<file path="src/rtl/mem_pkg.sv">
// Shared types and widths for the memory stage: FSM state, EX/MEM and MEM/WB
// register layouts, and the word-alignment helper.
package mem_pkg;
  localparam int DATA_W       = 32;
  localparam int REG_ADDR_W   = 5;
  localparam int RESULT_SEL_W = 2;

  typedef enum logic {
    IDLE   = 1'b0,
    ACCESS = 1'b1
  } mem_state_e;

  typedef struct packed {
    logic                    valid;
    logic [DATA_W-1:0]       alu_out;
    logic [DATA_W-1:0]       pc_next;
    logic [DATA_W-1:0]       lr_wrt_data;
    logic [1:0]              fl_wrt_data;
    logic                    mem_en;
    logic                    mem_wrt;
    logic                    reg_wrt_en;
    logic [RESULT_SEL_W-1:0] result_sel;
    logic [REG_ADDR_W-1:0]   wrt_reg;
  } exme_t;

  typedef struct packed {
    logic                    valid;
    logic [DATA_W-1:0]       alu_out;
    logic [DATA_W-1:0]       mem_data;
    logic [DATA_W-1:0]       pc_next;
    logic [DATA_W-1:0]       lr_wrt_data;
    logic [1:0]              fl_wrt_data;
    logic                    reg_wrt_en;
    logic [RESULT_SEL_W-1:0] result_sel;
    logic [REG_ADDR_W-1:0]   wrt_reg;
  } mewb_t;

  function automatic logic is_aligned(input logic [DATA_W-1:0] addr);
    return addr[1:0] == 2'b00;
  endfunction
endpackage

</file>
<file path="src/rtl/mem_stage_if.sv">
// Data-memory bus between the memory stage (master) and data memory (slave).
interface mem_stage_if import mem_pkg::*; ();
  // dmem_req rises with we/addr/wdata already valid and all four stay stable
  // until the single-cycle dmem_ack; dmem_rdata is only meaningful with ack.
  logic              dmem_req;
  logic              dmem_we;
  logic [DATA_W-1:0] dmem_addr;
  logic [DATA_W-1:0] dmem_wdata;
  logic [DATA_W-1:0] dmem_rdata;
  logic              dmem_ack;

  modport master (output dmem_req, dmem_we, dmem_addr, dmem_wdata,
                  input  dmem_rdata, dmem_ack);
  modport slave  (input  dmem_req, dmem_we, dmem_addr, dmem_wdata,
                  output dmem_rdata, dmem_ack);
endinterface

</file>
<file path="src/rtl/dmem_ctrl.sv">
// Request/ack access FSM with timeout; owns the registered dmem request fields.
module dmem_ctrl import mem_pkg::*; #(
  parameter int TIMEOUT_CYCLES = 16,
  parameter int CNT_W          = 5
) (
  input  logic              clk,
  input  logic              rst_n,
  input  logic              start,
  input  logic              we,
  input  logic [DATA_W-1:0] addr,
  input  logic [DATA_W-1:0] wdata,
  input  logic              ack,
  output logic              busy,
  output logic              done,
  output logic              timeout,
  output logic              req_o,
  output logic              we_o,
  output logic [DATA_W-1:0] addr_o,
  output logic [DATA_W-1:0] wdata_o,
  output mem_state_e        state_o
);
  localparam logic [CNT_W-1:0] CNT_LAST = CNT_W'(TIMEOUT_CYCLES - 1);

  mem_state_e        state_q, state_d;
  logic [CNT_W-1:0]  cnt_q, cnt_d;
  logic              we_q, we_d;
  logic [DATA_W-1:0] addr_q, addr_d, wdata_q, wdata_d;

  always_ff @(posedge clk or negedge rst_n) begin
    if (!rst_n) begin
      state_q <= IDLE;
      cnt_q   <= '0;
      we_q    <= 1'b0;
      addr_q  <= '0;
      wdata_q <= '0;
    end else begin
      state_q <= state_d;
      cnt_q   <= cnt_d;
      we_q    <= we_d;
      addr_q  <= addr_d;
      wdata_q <= wdata_d;
    end
  end

  always_comb begin
    state_d = state_q;
    cnt_d   = cnt_q;
    we_d    = we_q;
    addr_d  = addr_q;
    wdata_d = wdata_q;
    case (state_q)
      IDLE: begin
        if (start) begin
          state_d = ACCESS;
          cnt_d   = '0;
          we_d    = we;
          addr_d  = addr;
          wdata_d = wdata;
        end
      end
      ACCESS: begin
        if (ack || cnt_q == CNT_LAST) state_d = IDLE;
        else                          cnt_d   = cnt_q + 1'b1;
      end
      default: state_d = IDLE;
    endcase
  end

  // Request is the registered state itself, so reset drops it at once.
  assign busy    = (state_q == ACCESS);
  assign done    = busy && ack;
  assign timeout = busy && !ack && (cnt_q == CNT_LAST);
  assign req_o   = busy;
  assign we_o    = we_q;
  assign addr_o  = addr_q;
  assign wdata_o = wdata_q;
  assign state_o = state_q;
endmodule

</file>
<file path="src/rtl/mem_stage.sv">
// Memory pipeline stage: EX/MEM and MEM/WB registers, alignment check, sticky
// error flag, and the data-memory access controller.
module mem_stage import mem_pkg::*; #(
  parameter int TIMEOUT_CYCLES = 16,
  parameter int CNT_W          = 5
) (
  input  logic                    clk,
  input  logic                    rst_n,
  input  logic                    flush,
  input  logic                    ExMe_in_valid,
  input  logic [DATA_W-1:0]       ExMe_in_alu_out,
  input  logic [DATA_W-1:0]       ExMe_in_reg_2,
  input  logic [DATA_W-1:0]       ExMe_in_PC_next,
  input  logic [DATA_W-1:0]       ExMe_in_LR_wrt_data,
  input  logic [1:0]              ExMe_in_FL_wrt_data,
  input  logic                    ExMe_in_mem_en,
  input  logic                    ExMe_in_mem_wrt,
  input  logic                    ExMe_in_reg_wrt_en,
  input  logic [RESULT_SEL_W-1:0] ExMe_in_result_sel,
  input  logic [REG_ADDR_W-1:0]   ExMe_in_wrt_reg,
  output logic [DATA_W-1:0]       ExMe_out_alu_out,
  output logic                    mem_stall,
  mem_stage_if.master             dmem,
  output logic                    MeWb_out_valid,
  output logic [DATA_W-1:0]       MeWb_out_alu_out,
  output logic [DATA_W-1:0]       MeWb_out_mem_data,
  output logic [DATA_W-1:0]       MeWb_out_PC_next,
  output logic [DATA_W-1:0]       MeWb_out_LR_wrt_data,
  output logic [1:0]              MeWb_out_FL_wrt_data,
  output logic                    MeWb_out_reg_wrt_en,
  output logic [RESULT_SEL_W-1:0] MeWb_out_result_sel,
  output logic [REG_ADDR_W-1:0]   MeWb_out_wrt_reg,
  output logic                    mem_err,
  output mem_state_e              dbg_state
);
  exme_t exme_q, exme_d;
  mewb_t mewb_q, mewb_d;
  logic  mem_err_q, mem_err_d;
  logic  busy, done, timeout, start, misaligned;

  // Accesses launch on the same edge that loads EX/MEM, so the request is
  // built from the incoming EX values rather than the registered copy.
  assign start = !busy && !flush && ExMe_in_valid && ExMe_in_mem_en
                 && is_aligned(ExMe_in_alu_out);
  assign misaligned = !busy && exme_q.valid && exme_q.mem_en
                      && !is_aligned(exme_q.alu_out);

  dmem_ctrl #(.TIMEOUT_CYCLES(TIMEOUT_CYCLES), .CNT_W(CNT_W)) u_ctrl (
    .clk     (clk),
    .rst_n   (rst_n),
    .start   (start),
    .we      (ExMe_in_mem_wrt),
    .addr    (ExMe_in_alu_out),
    .wdata   (ExMe_in_reg_2),
    .ack     (dmem.dmem_ack),
    .busy    (busy),
    .done    (done),
    .timeout (timeout),
    .req_o   (dmem.dmem_req),
    .we_o    (dmem.dmem_we),
    .addr_o  (dmem.dmem_addr),
    .wdata_o (dmem.dmem_wdata),
    .state_o (dbg_state)
  );

  always_ff @(posedge clk or negedge rst_n) begin
    if (!rst_n) begin
      exme_q    <= '0;
      mewb_q    <= '0;
      mem_err_q <= 1'b0;
    end else begin
      exme_q    <= exme_d;
      mewb_q    <= mewb_d;
      mem_err_q <= mem_err_d;
    end
  end

  always_comb begin
    exme_d = exme_q;
    if (!busy) begin
      exme_d.valid       = ExMe_in_valid && !flush;
      exme_d.alu_out     = ExMe_in_alu_out;
      exme_d.pc_next     = ExMe_in_PC_next;
      exme_d.lr_wrt_data = ExMe_in_LR_wrt_data;
      exme_d.fl_wrt_data = ExMe_in_FL_wrt_data;
      exme_d.mem_en      = ExMe_in_mem_en;
      exme_d.mem_wrt     = ExMe_in_mem_wrt;
      exme_d.reg_wrt_en  = ExMe_in_reg_wrt_en && !flush;
      exme_d.result_sel  = ExMe_in_result_sel;
      exme_d.wrt_reg     = ExMe_in_wrt_reg;
    end
  end

  // Default is a bubble. A memory op sitting in EX/MEM while IDLE has either
  // already completed or was misaligned, so it never reaches MEM/WB twice.
  always_comb begin
    mewb_d = '0;
    if ((busy && done) || (!busy && exme_q.valid && !exme_q.mem_en)) begin
      mewb_d.valid       = exme_q.valid;
      mewb_d.alu_out     = exme_q.alu_out;
      mewb_d.mem_data    = (busy && !exme_q.mem_wrt) ? dmem.dmem_rdata : '0;
      mewb_d.pc_next     = exme_q.pc_next;
      mewb_d.lr_wrt_data = exme_q.lr_wrt_data;
      mewb_d.fl_wrt_data = exme_q.fl_wrt_data;
      mewb_d.reg_wrt_en  = exme_q.reg_wrt_en;
      mewb_d.result_sel  = exme_q.result_sel;
      mewb_d.wrt_reg     = exme_q.wrt_reg;
    end
    mem_err_d = mem_err_q || timeout || misaligned;
  end

  assign mem_stall            = busy;
  assign ExMe_out_alu_out     = exme_q.alu_out;
  assign mem_err              = mem_err_q;
  assign MeWb_out_valid       = mewb_q.valid;
  assign MeWb_out_alu_out     = mewb_q.alu_out;
  assign MeWb_out_mem_data    = mewb_q.mem_data;
  assign MeWb_out_PC_next     = mewb_q.pc_next;
  assign MeWb_out_LR_wrt_data = mewb_q.lr_wrt_data;
  assign MeWb_out_FL_wrt_data = mewb_q.fl_wrt_data;
  assign MeWb_out_reg_wrt_en  = mewb_q.reg_wrt_en;
  assign MeWb_out_result_sel  = mewb_q.result_sel;
  assign MeWb_out_wrt_reg     = mewb_q.wrt_reg;
endmodule

</file>
<file path="src/flat_wrapper.sv">
// flat-port wrapper written by rule: the top's interface ports become plain ports
module mem_stage_flat import mem_pkg::*;
#(
  parameter int TIMEOUT_CYCLES = 16,
  parameter int CNT_W          = 5
)
  (clk, rst_n, flush, ExMe_in_valid, ExMe_in_alu_out, ExMe_in_reg_2, ExMe_in_PC_next, ExMe_in_LR_wrt_data, ExMe_in_FL_wrt_data, ExMe_in_mem_en, ExMe_in_mem_wrt, ExMe_in_reg_wrt_en, ExMe_in_result_sel, ExMe_in_wrt_reg, ExMe_out_alu_out, mem_stall, MeWb_out_valid, MeWb_out_alu_out, MeWb_out_mem_data, MeWb_out_PC_next, MeWb_out_LR_wrt_data, MeWb_out_FL_wrt_data, MeWb_out_reg_wrt_en, MeWb_out_result_sel, MeWb_out_wrt_reg, mem_err, dbg_state, dmem_dmem_req, dmem_dmem_we, dmem_dmem_addr, dmem_dmem_wdata, dmem_dmem_rdata, dmem_dmem_ack);
  mem_stage_if dmem_i ();
  input  logic clk;
  input  logic rst_n;
  input  logic flush;
  input  logic ExMe_in_valid;
  input  logic [DATA_W-1:0] ExMe_in_alu_out;
  input  logic [DATA_W-1:0] ExMe_in_reg_2;
  input  logic [DATA_W-1:0] ExMe_in_PC_next;
  input  logic [DATA_W-1:0] ExMe_in_LR_wrt_data;
  input  logic [1:0] ExMe_in_FL_wrt_data;
  input  logic ExMe_in_mem_en;
  input  logic ExMe_in_mem_wrt;
  input  logic ExMe_in_reg_wrt_en;
  input  logic [RESULT_SEL_W-1:0] ExMe_in_result_sel;
  input  logic [REG_ADDR_W-1:0] ExMe_in_wrt_reg;
  output logic [DATA_W-1:0] ExMe_out_alu_out;
  output logic mem_stall;
  output logic MeWb_out_valid;
  output logic [DATA_W-1:0] MeWb_out_alu_out;
  output logic [DATA_W-1:0] MeWb_out_mem_data;
  output logic [DATA_W-1:0] MeWb_out_PC_next;
  output logic [DATA_W-1:0] MeWb_out_LR_wrt_data;
  output logic [1:0] MeWb_out_FL_wrt_data;
  output logic MeWb_out_reg_wrt_en;
  output logic [RESULT_SEL_W-1:0] MeWb_out_result_sel;
  output logic [REG_ADDR_W-1:0] MeWb_out_wrt_reg;
  output logic mem_err;
  output mem_state_e dbg_state;
  output wire logic [$bits(dmem_i.dmem_req)-1:0] dmem_dmem_req;
  output wire logic [$bits(dmem_i.dmem_we)-1:0] dmem_dmem_we;
  output wire logic [$bits(dmem_i.dmem_addr)-1:0] dmem_dmem_addr;
  output wire logic [$bits(dmem_i.dmem_wdata)-1:0] dmem_dmem_wdata;
  input wire logic [$bits(dmem_i.dmem_rdata)-1:0] dmem_dmem_rdata;
  input wire logic [$bits(dmem_i.dmem_ack)-1:0] dmem_dmem_ack;
  assign dmem_dmem_req = dmem_i.dmem_req;
  assign dmem_dmem_we = dmem_i.dmem_we;
  assign dmem_dmem_addr = dmem_i.dmem_addr;
  assign dmem_dmem_wdata = dmem_i.dmem_wdata;
  assign dmem_i.dmem_rdata = dmem_dmem_rdata;
  assign dmem_i.dmem_ack = dmem_dmem_ack;
  mem_stage #(.TIMEOUT_CYCLES(TIMEOUT_CYCLES), .CNT_W(CNT_W)) u_core (.clk(clk), .rst_n(rst_n), .flush(flush), .ExMe_in_valid(ExMe_in_valid), .ExMe_in_alu_out(ExMe_in_alu_out), .ExMe_in_reg_2(ExMe_in_reg_2), .ExMe_in_PC_next(ExMe_in_PC_next), .ExMe_in_LR_wrt_data(ExMe_in_LR_wrt_data), .ExMe_in_FL_wrt_data(ExMe_in_FL_wrt_data), .ExMe_in_mem_en(ExMe_in_mem_en), .ExMe_in_mem_wrt(ExMe_in_mem_wrt), .ExMe_in_reg_wrt_en(ExMe_in_reg_wrt_en), .ExMe_in_result_sel(ExMe_in_result_sel), .ExMe_in_wrt_reg(ExMe_in_wrt_reg), .ExMe_out_alu_out(ExMe_out_alu_out), .mem_stall(mem_stall), .dmem(dmem_i), .MeWb_out_valid(MeWb_out_valid), .MeWb_out_alu_out(MeWb_out_alu_out), .MeWb_out_mem_data(MeWb_out_mem_data), .MeWb_out_PC_next(MeWb_out_PC_next), .MeWb_out_LR_wrt_data(MeWb_out_LR_wrt_data), .MeWb_out_FL_wrt_data(MeWb_out_FL_wrt_data), .MeWb_out_reg_wrt_en(MeWb_out_reg_wrt_en), .MeWb_out_result_sel(MeWb_out_result_sel), .MeWb_out_wrt_reg(MeWb_out_wrt_reg), .mem_err(mem_err), .dbg_state(dbg_state));
endmodule
</file>
<file path="config.mk">
export PLATFORM = asap7
export DESIGN_NAME = mem_stage_flat
export DESIGN_NICKNAME = d
export VERILOG_FILES = /design/src/rtl/mem_pkg.sv /design/src/rtl/mem_stage_if.sv /design/src/rtl/dmem_ctrl.sv /design/src/rtl/mem_stage.sv /design/src/flat_wrapper.sv
export SDC_FILE = /design/constraint.sdc
export NUM_CORES = 1
export LEC_CHECK = 0
export ABC_AREA = 1
export BUFFER_PORTS_ARGS = -buffer_cell BUFx2_ASAP7_75t_R
export CORE_MARGIN = 1.5
export CORE_UTILIZATION = 57
export CORNER = BC
export DETAILED_ROUTE_END_ITERATION = 6
export HOLD_SLACK_MARGIN = 3.0
export PLACE_DENSITY = 0.95
export SLEW_MARGIN = 20
export SYNTH_ARGS = -nofsm -noshare
export SYNTH_HDL_FRONTEND = slang
export SYNTH_SLANG_ARGS = --single-unit
</file>
<file path="constraint.sdc">
# times in ps, capacitances in fF
create_clock -name clk -period 400 [get_ports clk]
set_input_delay 80 -clock clk [delete_from_list [all_inputs] [get_ports clk]]
set_output_delay 80 -clock clk [all_outputs]
set_load 2 [all_outputs]
</file>
==> metrics.cfg, run 1 <==
[run_status]
outcome=finished clean

[drt]
first_pass_iters=4
drt_iter0_markers=352
drc=0
detail_route.wl_per_cell_um=2.10
drtAntennaViolNets=0
vias=12600
vias_per_cell=6.17
wl_um=4310

[clocking]
cts_buffers=36
cts_tree=done
hold_buffers=0
clock_latency_ps=69
clock-root-buffer=BUFx4
clock_sinks=320
htreeDepth=2
post-cts-setup-buffer-count=0
post_cts_resize_count=0
clock_path_buffers=3
clk_pin_slew_ps=12

[yosys]
yosysUniqueCellTypes=24
syn_area_um2=188
syn_inst=1194
synth_warnings=1
ys_ff_latch=320
postSynthAreaPerCell_um2=0.157
ys_seq_area_share_pct=64.6

[placed_design]
io_buffers=416
placed_area_um2=231
pre_cts_ws_ps=124
gp_congestion=0.611
place_hpwl_um=3330
place_inst=1991

[cells_and_area]
stdcell_count=2050
nets=2074
n_antenna_cell=0
final-seq-area_um2=121
largest_register_ffs=77
final_cell_mix=BUFx2, DFFASRHQNx1, TIEHIx1
final_layout_size_suffix_gt1_share_pct=26.9
regMostFlops=u_core.exme_q
final_cell_area_um2=240
synthToLayoutAreaGrowth_pct=27.8
fill_cells=1285
multi_input_area_um2=48.4
layout_commonest_cell=BUFx2
final_core_util_pct=74.4

[critical_path]
worstRegToRegCells=4
cp.required_ps=461
cp-end-kind=register
critical_path.max_fanout=107
rr_endpoint=u_core.exme_q[43]$_DFFE_PN0N_
crit_end=u_core.exme_q[43]$_DFFE_PN0N_
r2r_setup_slack_ps=121
cp-startpoint=u_core.u_ctrl.busy$_DFF_PN0_
start_kind=register
arrival_ps=340
setup.worst_path.class=reg2reg
r2r-start=u_core.u_ctrl.busy$_DFF_PN0_

[timing]
finalHoldViolations=0
period_minus_slack_ps=279
slew_headroom_pct=37.1
rsz0062_at_grt=no
setup_viol=0
setup_ws_ps=121
fmax_mhz=3580
hold_ws_ps=13.6
timing.setup.tns_ps=0
drv_slew=0
clock_skew_ps=4.68
period_share_pct=69.7
worstMarginPinSlew_ps=201

[floorplanning]
die_x_um=21.2
num_rows=66
coreArea_um2=322
die_area_um2=447
ioPinCount=417
initial_core_util_pct=58.3
fp.dieH_um=21.2

[global_routing]
grt_overflow=0
grt_use_total_pct=11.4
grt_start_max_net_pins=108
grt_pass1_wl_um=6640
grt_pass1_vias=12100

[flow_run]
cap_violations=0

[power_and_ir_drop]
power_mw=2.56
ir_drop_mv=3.45
leakagePower_nw=95.6
powerDensity_nw_per_um2=10700

[hold_path]
hp-class=in2async

power breakdown:
group | switching [mW] | total (mW) | internal, mW
clock | 0.408 | 0.939 | 0.531
sequential | 0.0930 | 1.12 | 1.02
combinational | 0.274 | 0.507 | 0.233
total | 0.775 | 2.56 | 1.79
area by class of cell:
class / instances / area share [%]
Clock buffer: 55 / 3.52
Multi-Input combinational cell: 532 / 20.2
Sequential cell: 320 / 50.6
Tap cell: 132 / 1.60
Inverter: 252 / 4.61
Timing Repair Buffer: 435 / 13.6
Clock inverter: 4 / 0.128
Tie cell: 320 / 5.83
metal layers:
metal / global-route usage [%] / routed length [um]
M2: 22.8 / 1250
M3: 23.2 / 2120
M4: 6.17 / 675
M5: 4.13 / 261
M6: 0 / 0
M7: 0 / 0
cells in the mapped netlist:
cell         number  area [um^2]
BUFx3             2        0.175
AOI21x1           6        0.700
AND2x2            3        0.262
NOR2x1          274         24.0
NOR3x1            1        0.160
DFFASRHQNx1     320          121
NAND2x1          11        0.962
NOR2x2           11         1.60
BUFx2            79         5.76
BUFx6f            3        0.437
AO21x1          171         15.0
OA21x2            1        0.102
AND3x1           34         2.97
TIEHIx1           1       0.0437
NAND3x1           5        0.802
BUFx4f            5        0.583
OR3x1             1       0.0875
NOR3x2            1        0.292
OAI21x1          10         1.17
NAND2x2           2        0.292
INVx2             1       0.0583
INVx1           250         10.9
OR2x2             1       0.0875
INVx3             1       0.0729
how the worst min path moves through the flow:
stage	start	to	cells past startpoint
2_1_floorplan	u_core.u_ctrl.addr_o[0]$_DFFE_PN0P_	u_core.u_ctrl.addr_o[0]$_DFFE_PN0P_	1
6_report	rst_n	u_core.ExMe_out_alu_out[13]$_DFFE_PN0N_	1
5_1_grt	rst_n	u_core.u_ctrl.addr_o[12]$_DFFE_PN0P_	1
4_1_cts	dmem_dmem_rdata[0]	u_core.MeWb_out_mem_data[0]$_DFF_PN0_	2
3_3_place_gp	u_core.exme_q[62]$_DFFE_PN0N_	u_core.MeWb_out_PC_next[18]$_DFF_PN0_	1
3_5_place_dp	u_core.exme_q[7]$_DFFE_PN0N_	u_core.MeWb_out_reg_wrt_en$_DFF_PN0_	1
worst max-delay path: stages (launching register included):
cell and delay (ps):
DFFASRHQNx1 65, BUFx3 50, BUFx6f 44, NOR2x1 27
AO21x1 20
logic make-up after synthesis:
group | share of synthesized area [%]
other cells | 0.0233
buf+inv | 9.60
simple gates | 16.8
flops | 64.6
compound gates | 9.01
Note: power is estimated with default switching activity, not from simulation.
==> run 2: changes to the inputs <==
--- a/config.mk
+++ b/config.mk
@@ -8,11 +8,11 @@
 export ABC_AREA = 1
 export BUFFER_PORTS_ARGS = -buffer_cell BUFx2_ASAP7_75t_R
 export CORE_MARGIN = 1.5
-export CORE_UTILIZATION = 57
+export CORE_UTILIZATION = 53
 export CORNER = BC
 export DETAILED_ROUTE_END_ITERATION = 6
 export HOLD_SLACK_MARGIN = 3.0
-export PLACE_DENSITY = 0.95
+export PLACE_DENSITY = 0.91
 export SLEW_MARGIN = 20
 export SYNTH_ARGS = -nofsm -noshare
 export SYNTH_HDL_FRONTEND = slang
==> constraint.sdc (replaced) <==
# times in ps, capacitances in fF
create_clock -name clk -period 260 [get_ports clk]
set_input_delay 52 -clock clk [delete_from_list [all_inputs] [get_ports clk]]
set_output_delay 52 -clock clk [all_outputs]
set_load 2 [all_outputs]
==> run 2 against run 1 <==
Clock skew is 0.61 ps higher; flip-flop and latch count stayed put; critical endpoint is now mem_stall; first-iteration DRC count is 5.1% higher.
==> metrics.cfg, run 2 (synthesis gave the netlist of run 1 again) <==
[timing]
drv_slew=0  ; unchanged
rsz0062_at_grt=no
worstMarginPinSlew_ps=147  ; -54.7 ps
period_share_pct=92.9
fmax_mhz=4140
clock_skew_ps=5.30  ; +0.611 ps
setup_viol=0  ; unchanged
finalHoldViolations=0  ; unchanged
period_minus_slack_ps=242
timing.setup.tns_ps=0  ; unchanged
slew_headroom_pct=54.2  ; +17 points

[critical_path]
r2r_setup_slack_ps=20  ; -101 ps
arrival_ps=190  ; -151 ps
setup.worst_path.class=reg2out
cp-startpoint=u_core.u_ctrl.busy$_DFF_PN0_
critical_path.max_fanout=8  ; -93%
worstRegToRegCells=5  ; +1
r2r-start=u_core.u_ctrl.busy$_DFF_PN0_
slowest_stage=DFFASRHQNx1
cp.required_ps=208  ; -253 ps
cp-end-kind=primary output
crit_path_cell_trace=INVx2 -> BUFx3 -> BUFx2
slowest_delay_ps=56  ; -9 ps
start_kind=register

[floorplanning]
fp.dieH_um=21.8  ; +3.2%
initial_core_util_pct=53.6  ; -4.6 points
ioPinCount=417  ; unchanged
die_area_um2=476  ; +6.5%
coreArea_um2=350  ; +8.6%
die_x_um=21.8  ; +3.2%
num_rows=69  ; +4.5%

[drt]
vias_per_cell=6.21  ; +0.71%
drt_iter0_markers=370  ; +5.1%
drc=0  ; unchanged
first_pass_iters=4  ; unchanged
vias=15000  ; +18%
detail_route.wl_per_cell_um=2.23  ; +6.2%
wl_um=5370  ; +25%
drtAntennaViolNets=0  ; unchanged

[power_and_ir_drop]
power_mw=4.09  ; +60%
powerDensity_nw_per_um2=15400  ; +44%
leakagePower_nw=112  ; +17%
ir_drop_mv=5.05  ; +46%

[placed_design]
place_inst=2005  ; +0.70%
io_buffers=416  ; unchanged
gp_congestion=0.577  ; -5.5%
place_hpwl_um=3360  ; +0.94%

[clocking]
cts_buffers=36  ; unchanged
cts_tree=done
clock_path_buffers=3  ; unchanged
clock_latency_ps=72  ; +2 ps
clk_pin_slew_ps=12  ; about the same
clock_sinks=320  ; unchanged
clock-root-buffer=BUFx4
post_cts_resize_count=0  ; unchanged
htreeDepth=2  ; unchanged

[cells_and_area]
fill_cells=1257  ; -2.2%
regMostFlops=u_core.exme_q
synthToLayoutAreaGrowth_pct=41.7
final_cell_mix=BUFx2, DFFASRHQNx1, TIEHIx1
layout_commonest_cell=BUFx2
stdcell_count=2409  ; +18%
final_core_util_pct=76.0  ; +1.6 points
nets=2426  ; +17%
largest_register_ffs=77  ; unchanged
n_antenna_cell=0  ; unchanged
final_layout_size_suffix_gt1_share_pct=38.2  ; +11 points

[global_routing]
grt_use_total_pct=12.6  ; +1.2 points
grt_overflow=0  ; unchanged
globalRoutem3Util_pct=27.6  ; +4.3 points
grt_pass1_wl_um=7730  ; +16%
grt_start_max_net_pins=144  ; +33%
grtUsagem4_pct=4.81  ; -1.4 points
grtUsagem2_pct=24.6  ; +1.9 points
grt_pass1_vias=14100  ; +16%
busiest_layer=M3

[run_status]
outcome=finished clean

[hold_path]
hp-class=in2reg
hold_path_startpoint=ExMe_in_alu_out[23]
min_path_cells=3

[flow_run]
cap_violations=0  ; unchanged

run 2: changes by cell type in the layout (fill, tap and decap cells not counted):
cell     change
INVx4        -1
BUFx2      +345
INVx3        +1
BUFx3        +7
BUFx16f      +1
BUFx6f       +2
BUFx8        -3
BUFx12       +1
run 2: worst paths after layout:
kind	end
max in group asynchronous	u_core.MeWb_out_mem_data[27]$_DFF_PN0_
hold / removal	u_core.ExMe_out_alu_out[23]$_DFFE_PN0N_
setup / recovery	mem_stall
setup reg to reg	u_core.exme_q[53]$_DFFE_PN0N_
min in group asynchronous	u_core.MeWb_out_alu_out[7]$_DFF_PN0_
hold reg to reg	u_core.MeWb_out_LR_wrt_data[15]$_DFF_PN0_
run 2: what timing repair did:
| item | CTS | global route |
|---|---|---|
| setup buffers | 0 | 1 |
| setup endpoints to repair | 0 | 2 |
| hold endpoints to repair | 253 | 78 |
| hold buffers | 274 | 68 |
run 2: critical path, delay by kind of cell (launching register included):
kind / cells / cell delay, ps
flip-flops: 1 / 56
buffers and inverters: 3 / 60
run 2: through the flow:
step / worst slack [ps] / cell area (um^2) / hold slack [ps]
after floorplan: 84.5 / 202 / 35.1
after CTS: 1.30 / 261 / 3.01
final: 18.4 / 266 / 7.64
after global placement: 47.4 / 232 / 39.7
after detailed placement: 42.7 / 232 / 40.0
after global routing: 7.38 / 266 / 2.76
run 2: cell type report:
| class | instances | area (um^2) | share of cell area, % |
|---|---|---|---|
| Clock buffer | 56 | 8.37 | 3.14 |
| Clock inverter | 4 | 0.292 | 0.110 |
| Inverter | 252 | 11.1 | 4.16 |
| Multi-Input combinational cell | 532 | 48.4 | 18.2 |
| Sequential cell | 320 | 121 | 45.6 |
| Tap cell | 138 | 4.02 | 1.51 |
| Tie cell | 320 | 14.0 | 5.26 |
| Timing Repair Buffer | 787 | 58.7 | 22.0 |
run 2: power by group:
part	internal [mW]	total (mW)	switching (mW)	leakage, nW
combinational	0.444	0.918	0.474	69.4
clock	0.806	1.45	0.644	7.22
sequential	1.58	1.73	0.151	35.5
run 2: routing by layer:
metal	vias to the layer above	wire, um
M7	-	0
M6	0	0
M5	0	327
M4	321	741
M3	1494	2830
M2	7873	1480
M1	5279	-
